$ cat src/rtl/instr_fetch_unit.sv
// -----------------------------------------------------------------------------
// instr_fetch_unit
//   Fetch stage of the multi-cycle RV32I core. Owns the PC and the instruction
//   register, runs a req/ack handshake with instruction memory and holds
//   instr_code stable for the control FSM. Misaligned PCs, bus errors and
//   memory timeouts are reported through a sticky fetch fault.
//
// Ports
//   clk          in   1   system clock, rising edge
//   reset        in   1   asynchronous reset, active-low
//   fetch_en     in   1   start a fetch at the current PC
//   pc_we        in   1   load pc_next into PC at the next edge
//   pc_next      in   32  next PC from the datapath
//   imem_req     out  1   instruction read request (registered)
//   imem_addr    out  32  read address, held while imem_req=1
//   imem_ack     in   1   memory returned data this cycle
//   imem_rdata   in   32  instruction word, valid with imem_ack
//   imem_err     in   1   bus error, qualified by imem_ack
//   pc           out  32  current PC
//   instr_code   out  32  instruction register contents
//   fetch_busy   out  1   fetch in progress (any state except IDLE)
//   fetch_done   out  1   one-cycle pulse: IR updated (valid or fault)
//   fetch_fault  out  1   sticky fault flag
//   fault_cause  out  2   00 none, 01 misaligned, 10 bus error, 11 timeout
// -----------------------------------------------------------------------------
module instr_fetch_unit #(
   parameter logic [31:0] RESET_PC    = 32'h0000_0000,
   parameter int          TIMEOUT_CYC = 15,
   parameter logic [31:0] NOP_INSTR   = 32'h0000_0013
) (
   input  logic        clk,
   input  logic        reset,
   input  logic        fetch_en,
   input  logic        pc_we,
   input  logic [31:0] pc_next,
   output logic        imem_req,
   output logic [31:0] imem_addr,
   input  logic        imem_ack,
   input  logic [31:0] imem_rdata,
   input  logic        imem_err,
   output logic [31:0] pc,
   output logic [31:0] instr_code,
   output logic        fetch_busy,
   output logic        fetch_done,
   output logic        fetch_fault,
   output logic [1:0]  fault_cause
);

   typedef enum logic [1:0] {
      IDLE = 2'b00,
      REQ  = 2'b01,
      DONE = 2'b10
   } state_t;

   typedef enum logic [1:0] {
      CAUSE_NONE     = 2'b00,
      CAUSE_MISALIGN = 2'b01,
      CAUSE_BUS_ERR  = 2'b10,
      CAUSE_TIMEOUT  = 2'b11
   } cause_t;

   // Last wait cycle before a timeout fires; count starts at 0 on entry to REQ.
   localparam logic [7:0] CNT_LAST = 8'(TIMEOUT_CYC - 1);

   state_t      state_q, state_d;
   cause_t      cause_q, cause_d;
   logic [31:0] pc_q, pc_d;
   logic [31:0] ir_q, ir_d;
   logic [31:0] addr_q, addr_d;
   logic [7:0]  cnt_q, cnt_d;

   // NOTE: every variable gets a hold value before the case statement so no
   // path through the block leaves it unassigned, which would infer a latch.
   always_comb begin
      state_d = state_q;
      cause_d = cause_q;
      pc_d    = pc_we ? pc_next : pc_q;
      ir_d    = ir_q;
      addr_d  = addr_q;
      cnt_d   = cnt_q;

      unique case (state_q)
         IDLE: begin
            if (fetch_en) begin
               if (pc_q[1:0] != 2'b00) begin
                  // Misaligned: no request, fault straight to DONE.
                  state_d = DONE;
                  ir_d    = NOP_INSTR;
                  cause_d = CAUSE_MISALIGN;
               end else begin
                  // Latch the old PC even if pc_we loads a new one this edge.
                  state_d = REQ;
                  addr_d  = pc_q;
                  cause_d = CAUSE_NONE;
                  cnt_d   = 8'd0;
               end
            end
         end
         REQ: begin
            if (imem_ack) begin
               state_d = DONE;
               if (imem_err) begin
                  ir_d    = NOP_INSTR;
                  cause_d = CAUSE_BUS_ERR;
               end else begin
                  ir_d    = imem_rdata;
               end
            end else if (cnt_q == CNT_LAST) begin
               state_d = DONE;
               ir_d    = NOP_INSTR;
               cause_d = CAUSE_TIMEOUT;
            end else if (cnt_q != 8'hFF) begin
               cnt_d   = cnt_q + 8'd1;
            end
         end
         DONE: begin
            state_d = IDLE;
         end
         default: begin
            state_d = IDLE;
         end
      endcase
   end

   // NOTE: sequential state uses non-blocking assignments so every flop
   // samples its _d value from before the edge, independent of block order.
   always_ff @(posedge clk or negedge reset) begin
      if (!reset) begin
         state_q <= IDLE;
         cause_q <= CAUSE_NONE;
         pc_q    <= RESET_PC;
         ir_q    <= NOP_INSTR;
         addr_q  <= 32'h0000_0000;
         cnt_q   <= 8'd0;
      end else begin
         state_q <= state_d;
         cause_q <= cause_d;
         pc_q    <= pc_d;
         ir_q    <= ir_d;
         addr_q  <= addr_d;
         cnt_q   <= cnt_d;
      end
   end

   // All outputs decode registered state only, so imem_req has no
   // combinational path from any input and drops the instant reset asserts.
   assign imem_req    = (state_q == REQ);
   assign imem_addr   = addr_q;
   assign pc          = pc_q;
   assign instr_code  = ir_q;
   assign fetch_busy  = (state_q != IDLE);
   assign fetch_done  = (state_q == DONE);
   assign fault_cause = cause_q;
   assign fetch_fault = (cause_q != CAUSE_NONE);

endmodule
$ cat config.mk
export PLATFORM = asap7
export DESIGN_NAME = instr_fetch_unit
export DESIGN_NICKNAME = d
export VERILOG_FILES = /design/src/rtl/instr_fetch_unit.sv
export SDC_FILE = /design/constraint.sdc
export NUM_CORES = 1
export LEC_CHECK = 0
export ABC_AREA = 0
export BUFFER_PORTS_ARGS = -buffer_cell BUFx2_ASAP7_75t_R
export CORE_ASPECT_RATIO = 1.4
export CORE_UTILIZATION = 51
export CORNER = BC
export CTS_BUF_LIST = BUFx4_ASAP7_75t_R BUFx8_ASAP7_75t_R
export DETAILED_ROUTE_END_ITERATION = 12
export GPL_TIMING_DRIVEN = 0
export PLACE_DENSITY = 0.79
export SETUP_SLACK_MARGIN = 20.0
export SLEW_MARGIN = 0
export SYNTH_ARGS = -nofsm -noshare
export SYNTH_HDL_FRONTEND = slang
export SYNTH_SLANG_ARGS = --single-unit
$ cat constraint.sdc
# times in ps, capacitances in fF
create_clock -name clk -period 480 [get_ports clk]
set_clock_uncertainty 20 [all_clocks]
set_input_delay 0 -clock clk [delete_from_list [all_inputs] [get_ports clk]]
set_output_delay 0 -clock clk [all_outputs]
set_load 0.5 [all_outputs]
==> results of run 1 <==
-- cells in the mapped netlist, drive strengths merged --
cell	count
OR4	1
AO22	29
AO211	1
AOI21	3
AND4	2
TIEHI	1
OA21	30
AO21	68
OA211	4
NAND2	7
AND5	3
DFFASRHQN	108
AND2	8
AO221	4
INV	116
AND3	7
BUF	23
NOR2	35
OR5	2
AOI22	3
OR2	2
OR3	6
OAI21	1
-- worst max-delay path by stage --
stage | from | end | slack, ps | cells after the start
6_report | cnt_q[3] | instr_code[16] | 202 | 8
5_1_grt | cnt_q[3] | instr_code[16] | 202 | 8
4_1_cts | cnt_q[3] | instr_code[0] | 223 | 7
3_5_place_dp | cnt_q[1] | cnt_q[6] | 237 | 5
3_3_place_gp | cnt_q[1] | cnt_q[4] | 242 | 5
2_1_floorplan | cnt_q[3] | instr_code[0] | 251 | 6
-- worst reg2reg max path, delay by kind of cell, from the launching register on --
kind / cells / stage delay, ps
AOI/OAI and AO/OA: 2 / 44
and+or+nand+nor: 3 / 106
DFF: 1 / 55
buffers and inverters: 3 / 49
-- layout make-up --
class / instances / area share [%]
repair buffers: 556 / 34.0
flip-flops and latches: 108 / 33.9
multi-input cells: 216 / 18.3
inverters: 116 / 4.20
tie cells: 108 / 3.91
well taps: 102 / 2.46
plain buffers: 23 / 1.57
clock buffers: 11 / 1.05
clock inverters: 5 / 0.592
-- power by group --
| part | internal (mW) | switching (mW) | total (mW) |
|---|---|---|---|
| clock network | 0.0726 | 0.123 | 0.195 |
| logic | 0.296 | 0.233 | 0.529 |
| registers | 0.383 | 0.0442 | 0.428 |
| total | 0.752 | 0.400 | 1.15 |
-- repair_timing --
item / in CTS / in global routing
hold buffers: 174 / 210
endpoints found under the setup margin: 0 / 0
hold endpoints to repair: 211 / 177
-- logic make-up after synthesis --
| group | count (synthesis) |
|---|---|
| compound gates | 143 |
| buf+inv | 139 |
| flops | 108 |
| simple gates | 73 |
| other cells | 1 |
-- metal layers --
layer	track usage, %	vias up	routed length, um
M1	-	2717	-
M2	24.3	4041	702
M3	25.9	932	1380
M4	3.99	121	411
M5	3.26	0	113
M6	0	0	0
M7	0	-	0
-- registers in the layout, summed over array words and instances, names as in the netlist --
name / cells
cnt_q: 8
fault_cause: 2
imem_addr: 32
instr_code: 32
pc: 32
state_q: 2
-- per-stage QoR --
stage	cells	utilization, %	setup slack (ps)	hold slack [ps]	area (um^2)
after floorplan	571	-	251	-45.8	74.8
after global placement	843	66.6	242	-6.63	90.1
after detailed placement	845	67.1	237	-6.43	90.8
after CTS	1035	77.9	223	-58.3	105
after global routing	1245	89.2	202	-23.5	121
final	1245	89.2	202	-22.0	121
==> flow_metrics.env, run 1 <==
export IMPL_ys_types=29
export IMPL_antenna_cells=0
export IMPL_io_buffer_count=170
export IMPL_cts_resized=0
export IMPL_period_minus_slack_ps=278
export IMPL_rsz0062_at_grt="no"
export IMPL_tritoncts="built"
export IMPL_path_buf_inv=3
export IMPL_power_density_mw_per_mm2=9540
export IMPL_insertion_delay_ps=52
export IMPL_ir_drop_v=0.00383
export IMPL_violations="negative hold slack"
export IMPL_synth_seq_area_share_pct=58.4
export IMPL_drive_gt1_share_pct=58.8
export IMPL_die_area_um2=189
export IMPL_hpwlAfterDp_mm=1.21
export IMPL_hold_path_end="instr_code[11]"
export IMPL_synth_area_leaders="DFFASRHQNx1 58%, AO21x1 8.5%, INVx1 7.2%, AO22x2 5.4%, NOR2x1 4.4%"
export IMPL_mostFrequentLayoutCell="BUFx2"
export IMPL_critical_path_required_ps=508
export IMPL_rrSetupSlack_ps=202
export IMPL_timing_hold_ws_ps=-22.0
export IMPL_grt_pass1_wl_mm=2.87
export IMPL_cpLargestDelayFamily="simple AND/OR/NAND/NOR gates"
export IMPL_vias=7811
export IMPL_yosys_warnings=1
export IMPL_fin_nets=1208
export IMPL_synthAdderAreaFrac_pct=0
export IMPL_end_kind="register"
export IMPL_totalPowerFinal_mw=1.15
export IMPL_track_usage_pct=11.8
export IMPL_drv_cap=0
export IMPL_area_growth_pct=72.3
export IMPL_drc=0
export IMPL_grt_pass1_vias=5995
export IMPL_ioPinCount=172
export IMPL_drt_wl_total_mm=2.61
export IMPL_grt_max_degree=43
export IMPL_cts_made_buffers=9
export IMPL_yosys_area_top_type="DFFASRHQNx1"
export IMPL_path_clk_slew_ps=27
export IMPL_hold_violations=12
export IMPL_syn_area_per_cell_um2=0.151
export IMPL_multi_input_area_um2=22.1
export IMPL_path_common_cell="BUFx2"
export IMPL_status="finished with violations"
export IMPL_cts_setup_buffers=0
export IMPL_cp_slowest_cell="DFFASRHQNx1"
export IMPL_power_leakage_nw=58.3
export IMPL_clock_path_buffers=2
export IMPL_dieWidth_um=11.9
export IMPL_htree_levels=3
export IMPL_drv_slew=0
export IMPL_rr_endpoint="instr_code[16]"
export IMPL_cts_root_buffer="BUFx4"
export IMPL_wl_per_cell_um=2.09
export IMPL_slew_headroom_pct=60.8
export IMPL_fmaxAchievable_mhz=3600
export IMPL_overflow=0
export IMPL_netlist_area_leader_share_pct=58.4
export IMPL_min_path_cells=5
export IMPL_path_class="register to register"
export IMPL_worstMarginPinSlew_ps=125
export IMPL_fin_tns_setup_ps=0
export IMPL_synth_xor_area_share_pct=0
export IMPL_synth_comb_area_leader="compound AO/OA/AOI/OAI gates"
export IMPL_core_um2=135
export IMPL_max_stage_delay_ps=55
export IMPL_nFillCells=360
export IMPL_clock_sinks=108
export IMPL_core_rowCount=51
export IMPL_drtIter0Drc=213
export IMPL_synth_seq_cells=108
export IMPL_min_path_type="input port to register"
export IMPL_synth_cells=464
export IMPL_regArea_um2=40.9
export IMPL_synth_area_um2=70.1
export IMPL_synth_compound_area_share_pct=21.9
export IMPL_hold_path_startpoint="imem_rdata[11]"
export IMPL_path_cells="OR2x2 -> OR5x2 -> AO21x1 -> OR3x2 -> BUFx6f -> AO22x2 -> BUFx2 -> BUFx2"
export IMPL_dr_pass1_iters=4
export IMPL_worstReg2RegStart="cnt_q[3]"
export IMPL_yosys_area_share_simple_pct=9.63
export IMPL_initial_core_util_pct=51.8
export IMPL_period_share_pct=57.9
export IMPL_ant_nets=0
export IMPL_cp_max_fo=10
export IMPL_die_h_um=15.9
export IMPL_finalSetupViolCount=0
export IMPL_final_cell_mix="574 x BUFx2, 116 x INVx1, 108 x DFFASRHQNx1, 108 x TIEHIx1, 68 x AO21x1"
export IMPL_avgViaCountPerCell=6.27
export IMPL_cp_data_arrival_time_ps=306
export IMPL_place_gp_congestion=0.579
export IMPL_r2r_cells=8
export IMPL_start_kind="register"
No activity file was read; power rests on OpenSTA's default activity.
==> run 2, diff against run 1 <==
Settings changed: CORE_UTILIZATION 51 to 49.
Clock period 480 ps to 250 ps, I/O delays scaled along.
==> flow_metrics.env, run 2 (synthesized netlist as in run 1, its figures left out) <==
export IMPL_fmaxAchievable_mhz=4180
export IMPL_wl_per_cell_um=2.07
export IMPL_grt_pass1_wl_mm=2.91
export IMPL_power_density_mw_per_mm2=18100
export IMPL_r2r_cells=6
export IMPL_insertion_delay_ps=51
export IMPL_seq_power_share_pct=36.7
export IMPL_die_area_um2=196
export IMPL_dieWidth_um=12.1
export IMPL_drt_wl_total_mm=2.61
export IMPL_power_leakage_nw=59.0
export IMPL_timing_hold_ws_ps=-33.0
export IMPL_start_kind="register"
export IMPL_slew_headroom_pct=68.8
export IMPL_status="finished with violations"
export IMPL_fin_tns_setup_ps=0
export IMPL_core_um2=141
export IMPL_pre_cts_ws_ps=7.79
export IMPL_clock_path_buffers=2
export IMPL_setup_slack_ps=11.0
export IMPL_drive_gt1_share_pct=59.4
export IMPL_antenna_cells=0
export IMPL_dpl_cell_area_um2=90.8
export IMPL_overflow=0
export IMPL_rr_endpoint="instr_code[8]"
export IMPL_hold_path_startpoint="imem_err"
export IMPL_place_gp_congestion=0.564
export IMPL_min_path_cells=4
export IMPL_p_sw_share_pct=34.8
export IMPL_drv_slew=0
export IMPL_comb_power_share_pct=46.4
export IMPL_path_cells="OR2x2 -> OR5x2 -> AO21x1 -> OR3x2 -> BUFx6f -> AO22x2"
export IMPL_min_path_type="input port to register"
export IMPL_grt_pass1_vias=6005
export IMPL_htree_levels=3
export IMPL_tritoncts="built"
export IMPL_p_clk_share_pct=16.9
export IMPL_track_usage_pct=11.4
export IMPL_cts_root_buffer="BUFx4"
export IMPL_area_growth_pct=74.5
export IMPL_ir_drop_v=0.00654
export IMPL_fin_nets=1224
export IMPL_cp_slowest_cell="DFFASRHQNx1"
export IMPL_final_cell_mix="580 x BUFx2, 116 x INVx1, 108 x DFFASRHQNx1, 108 x TIEHIx1, 68 x AO21x1"
export IMPL_path_clk_slew_ps=25
export IMPL_initial_core_util_pct=49.7
export IMPL_drtIter0Drc=185
export IMPL_final_area_um2=122
export IMPL_finalSetupViolCount=0
export IMPL_max_stage_delay_ps=52
export IMPL_hold_violations=38
export IMPL_cpLargestDelayFamily="simple AND/OR/NAND/NOR gates"
export IMPL_period_minus_slack_ps=239
export IMPL_worstReg2RegStart="cnt_q[2]"
export IMPL_period_share_pct=95.6
export IMPL_ioPinCount=172
export IMPL_core_rowCount=52
export IMPL_io_buffer_count=170
export IMPL_grt_max_degree=43
export IMPL_ant_nets=0
export IMPL_path_depth=6
export IMPL_critical_path_required_ps=276
export IMPL_end_kind="register"
export IMPL_p_sw_mw=0.771
export IMPL_p_int_mw=1.44
export IMPL_violations="negative hold slack"
export IMPL_path_class="register to register"
export IMPL_cp_max_fo=10
export IMPL_drv_cap=0
export IMPL_rsz0062_at_grt="yes"
export IMPL_dr_pass1_iters=4
export IMPL_avgViaCountPerCell=6.22
export IMPL_clock_sinks=108
export IMPL_hold_path_end="instr_code[3]"
export IMPL_cp_data_arrival_time_ps=265
export IMPL_path_buf_inv=1
export IMPL_vias=7857
export IMPL_worstMarginPinSlew_ps=99.8
export IMPL_mostFrequentLayoutCell="BUFx2"
export IMPL_cts_made_buffers=9
export IMPL_rrSetupSlack_ps=11
export IMPL_hpwlAfterDp_mm=1.21
export IMPL_fin_util_pct=86.7
export IMPL_die_h_um=16.2
export IMPL_drc=0
==> run 2: changes by cell type in the layout (fill, tap and decap cells not counted), sizes merged <==
cell,delta
CKINVDC,+1
BUF,+16
INV,-1
==> run 2: worst max path at each step <==
stage / start / end
after detailed placement: cnt_q[1] / cnt_q[6]
after global routing: cnt_q[2] / instr_code[8]
after floorplan: cnt_q[3] / instr_code[0]
final: cnt_q[2] / instr_code[8]
after CTS: cnt_q[2] / instr_code[4]
after global placement: cnt_q[1] / cnt_q[4]
==> run 2: routing by layer <==
layer / share of wire (%) / vias up / GRT usage (%) / wire [um]
M3: 55 / 893 / 24.4 / 1450
M2: 27 / 4122 / 24.0 / 718
M7: 0 / - / 0 / 0
M1: - / 2749 / - / -
M6: 0 / 0 / 0 / 0
M5: 3.2 / 0 / 2.97 / 84
M4: 14 / 93 / 4.33 / 362
==> run 2: worst register-to-register path, stage delays in order (launching register included) <==
cell and delay (ps):
DFFASRHQNx1 52, OR2x2 22, OR5x2 40, AO21x1 21, OR3x2 36, BUFx6f 20
AO22x2 23
==> run 2: power groups by stage <==
stage,Combinational [mW],Clock [mW],Sequential (mW)
detailed placement,0.799,0,0.826
finish,1.03,0.374,0.813
floorplan,0.528,0,0.817
global route,1.06,0.386,0.818
CTS,0.891,0.366,0.805
global placement,0.783,0,0.825
==> run 2: area by class of cell <==
| class | instances | area [um^2] |
|---|---|---|
| repair buffers | 572 | 42.3 |
| well taps | 104 | 3.03 |
| inverters | 116 | 5.07 |
| plain buffers | 23 | 1.90 |
| clock buffers | 11 | 1.20 |
| flip-flops and latches | 108 | 40.9 |
| tie cells | 108 | 4.72 |
| clock inverters | 5 | 0.948 |
| fillers | 420 | 18.7 |
| multi-input cells | 216 | 22.1 |
==> run 2: repair_timing <==
item / CTS / global route
pin swaps: 3 / 5
cloned: 0 / 1
hold buffers: 178 / 212
gates resized for setup: 0 / 1
setup endpoints to repair: 38 / 35
setup buffers: 7 / 2
hold endpoints to repair: 213 / 66
==> run 2: stage by stage <==
step,std cells,total power [mW]
finish,1263,2.21
global route,1263,2.27
CTS,1048,2.06
detailed placement,847,1.63
global placement,845,1.61
floorplan,571,1.35
==> run 3, diff against run 2 <==
Settings changed: MAX_ROUTING_LAYER set to M5.
Clock period 250 ps to 210 ps, I/O delays scaled along.
==> flow_metrics.env, run 3 (synthesized netlist as in run 1, its figures left out) <==
export IMPL_fin_nets=1224
export IMPL_area_growth_pct=74.4
export IMPL_drt_wl_total_mm=2.67
export IMPL_p_sw_share_pct=34.5
export IMPL_status="finished with violations"
export IMPL_cpLargestDelayFamily="simple AND/OR/NAND/NOR gates"
export IMPL_timing_hold_ws_ps=0.811
export IMPL_power_density_mw_per_mm2=21400
export IMPL_hpwlAfterDp_mm=1.21
export IMPL_min_path_cells=5
export IMPL_die_h_um=16.2
export IMPL_worstMarginPinSlew_ps=128
export IMPL_p_int_mw=1.71
export IMPL_tritoncts="built"
export IMPL_drive_gt1_share_pct=59.3
export IMPL_regArea_um2=40.9
export IMPL_initial_core_util_pct=49.7
export IMPL_rsz0062_at_grt="yes"
export IMPL_avgViaCountPerCell=6.20
export IMPL_place_gp_congestion=0.598
export IMPL_ant_nets=0
export IMPL_wl_per_cell_um=2.11
export IMPL_drc=0
export IMPL_hold_path_end="pc[21]"
export IMPL_insertion_delay_ps=50
export IMPL_drv_cap=0
export IMPL_cp_max_fo=7
export IMPL_overflow=0
export IMPL_grt_pass1_vias=6125
export IMPL_hold_violations=0
export IMPL_path_cells="BUFx3 -> OR5x2 -> AO21x1 -> OR3x2 -> BUFx3 -> AO22x2"
export IMPL_clock_path_buffers=2
export IMPL_pre_cts_ws_ps=-30.5
export IMPL_nFillCells=412
export IMPL_max_stage_delay_ps=56
export IMPL_grt_max_degree=41
export IMPL_core_um2=141
export IMPL_rrSetupSlack_ps=-28
export IMPL_dr_pass1_iters=4
export IMPL_end_kind="register"
export IMPL_seq_power_share_pct=37.0
export IMPL_clock_sinks=108
export IMPL_path_class="register to register"
export IMPL_vias=7818
export IMPL_power_leakage_nw=60.0
export IMPL_r2r_cells=6
export IMPL_final_cell_mix="562 x BUFx2, 116 x INVx1, 108 x DFFASRHQNx1, 108 x TIEHIx1, 68 x AO21x1"
export IMPL_period_minus_slack_ps=238
export IMPL_start_kind="register"
export IMPL_worstReg2RegStart="cnt_q[1]"
export IMPL_cts_root_buffer="BUFx4"
export IMPL_drv_slew=0
export IMPL_finalSetupViolCount=43
export IMPL_antenna_cells=0
export IMPL_ioPinCount=172
export IMPL_cp_slowest_cell="DFFASRHQNx1"
export IMPL_path_buf_inv=2
export IMPL_mostFrequentLayoutCell="BUFx2"
export IMPL_fmaxAchievable_mhz=4200
export IMPL_critical_path_required_ps=236
export IMPL_grt_pass1_wl_mm=3.05
export IMPL_core_rowCount=52
export IMPL_p_clk_share_pct=14.8
export IMPL_dieWidth_um=12.1
export IMPL_min_path_type="input port to register"
export IMPL_period_share_pct=113
export IMPL_setup_slack_ps=-28.2
export IMPL_multi_input_area_um2=22.2
export IMPL_comb_power_share_pct=48.2
export IMPL_rr_endpoint="instr_code[18]"
export IMPL_htree_levels=3
export IMPL_io_buffer_count=170
export IMPL_track_usage_pct=15.6
export IMPL_violations="negative setup slack"
export IMPL_slew_headroom_pct=60.0
export IMPL_ir_drop_v=0.00870
export IMPL_path_clk_slew_ps=22
export IMPL_drtIter0Drc=135
export IMPL_cts_made_buffers=9
export IMPL_hold_path_startpoint="pc_we"
export IMPL_die_area_um2=196
export IMPL_path_common_cell="BUFx3"
export IMPL_cp_data_arrival_time_ps=264
export IMPL_p_sw_mw=0.904
## run 3: power by group through the flow
stage | Combinational (mW) | Sequential (mW) | Clock (mW)
6_report | 1.26 | 0.968 | 0.386
5_1_grt | 1.30 | 0.974 | 0.399
4_1_cts | 1.09 | 0.959 | 0.378
3_5_place_dp | 0.951 | 0.985 | 0
3_3_place_gp | 0.936 | 0.983 | 0
2_1_floorplan | 0.631 | 0.973 | 0
## run 3: layer usage
metal | track usage [%] | wire, um
M4 | 4.13 | 327
M2 | 24.1 | 758
M3 | 26.5 | 1470
M5 | 3.49 | 111
M6 | - | 0
M7 | - | 0
## run 3: layout make-up
cell class | count | area share (%)
clock inverter | 4 | 0.274
tap | 104 | 2.48
multi-input combinational | 216 | 18.2
sequential | 108 | 33.5
tie | 108 | 3.86
buffer | 23 | 1.74
inverter | 116 | 4.15
timing repair buffer | 572 | 35.0
clock buffer | 10 | 0.835
## run 3: worst min-delay path: stages
cell    delay (ps)
BUFx2           11
BUFx2           18
BUFx2           23
AO21x1          18
BUFx2           12
## run 3: repair_timing
action                     in CTS  in global routing
resized for setup              11                  4
hold endpoints to repair      174                 65
setup endpoints to repair      74                 75
gates cloned                    2                  1
hold buffers                  176                201
setup buffers                  11                  9
pin swaps                       8                  6
## run 3: stage by stage
step                      util (%)  setup TNS (ps)  std cells  power [mW]  instance area (um^2)
after CTS                     75.6            -783       1050        2.43                   107
after detailed placement      64.4            -973        847        1.94                  90.8
final                         86.7            -966       1261        2.62                   122
after global routing          86.7           -1073       1261        2.68                   122
after floorplan                  -            -518        571        1.60                  74.8
after global placement        64.0            -868        845        1.92                  90.2
## run 3: worst max-delay path by stage
stage                        start        endpoint  slack (ps)  cells after the start
after floorplan           cnt_q[1]        cnt_q[4]         -17                      5
after global placement    cnt_q[1]        cnt_q[4]         -28                      5
after detailed placement  cnt_q[1]        cnt_q[4]         -30                      5
after CTS                 cnt_q[1]   instr_code[1]         -22                      6
after global routing      cnt_q[1]  instr_code[18]         -30                      6
final                     cnt_q[1]  instr_code[18]         -28                      6
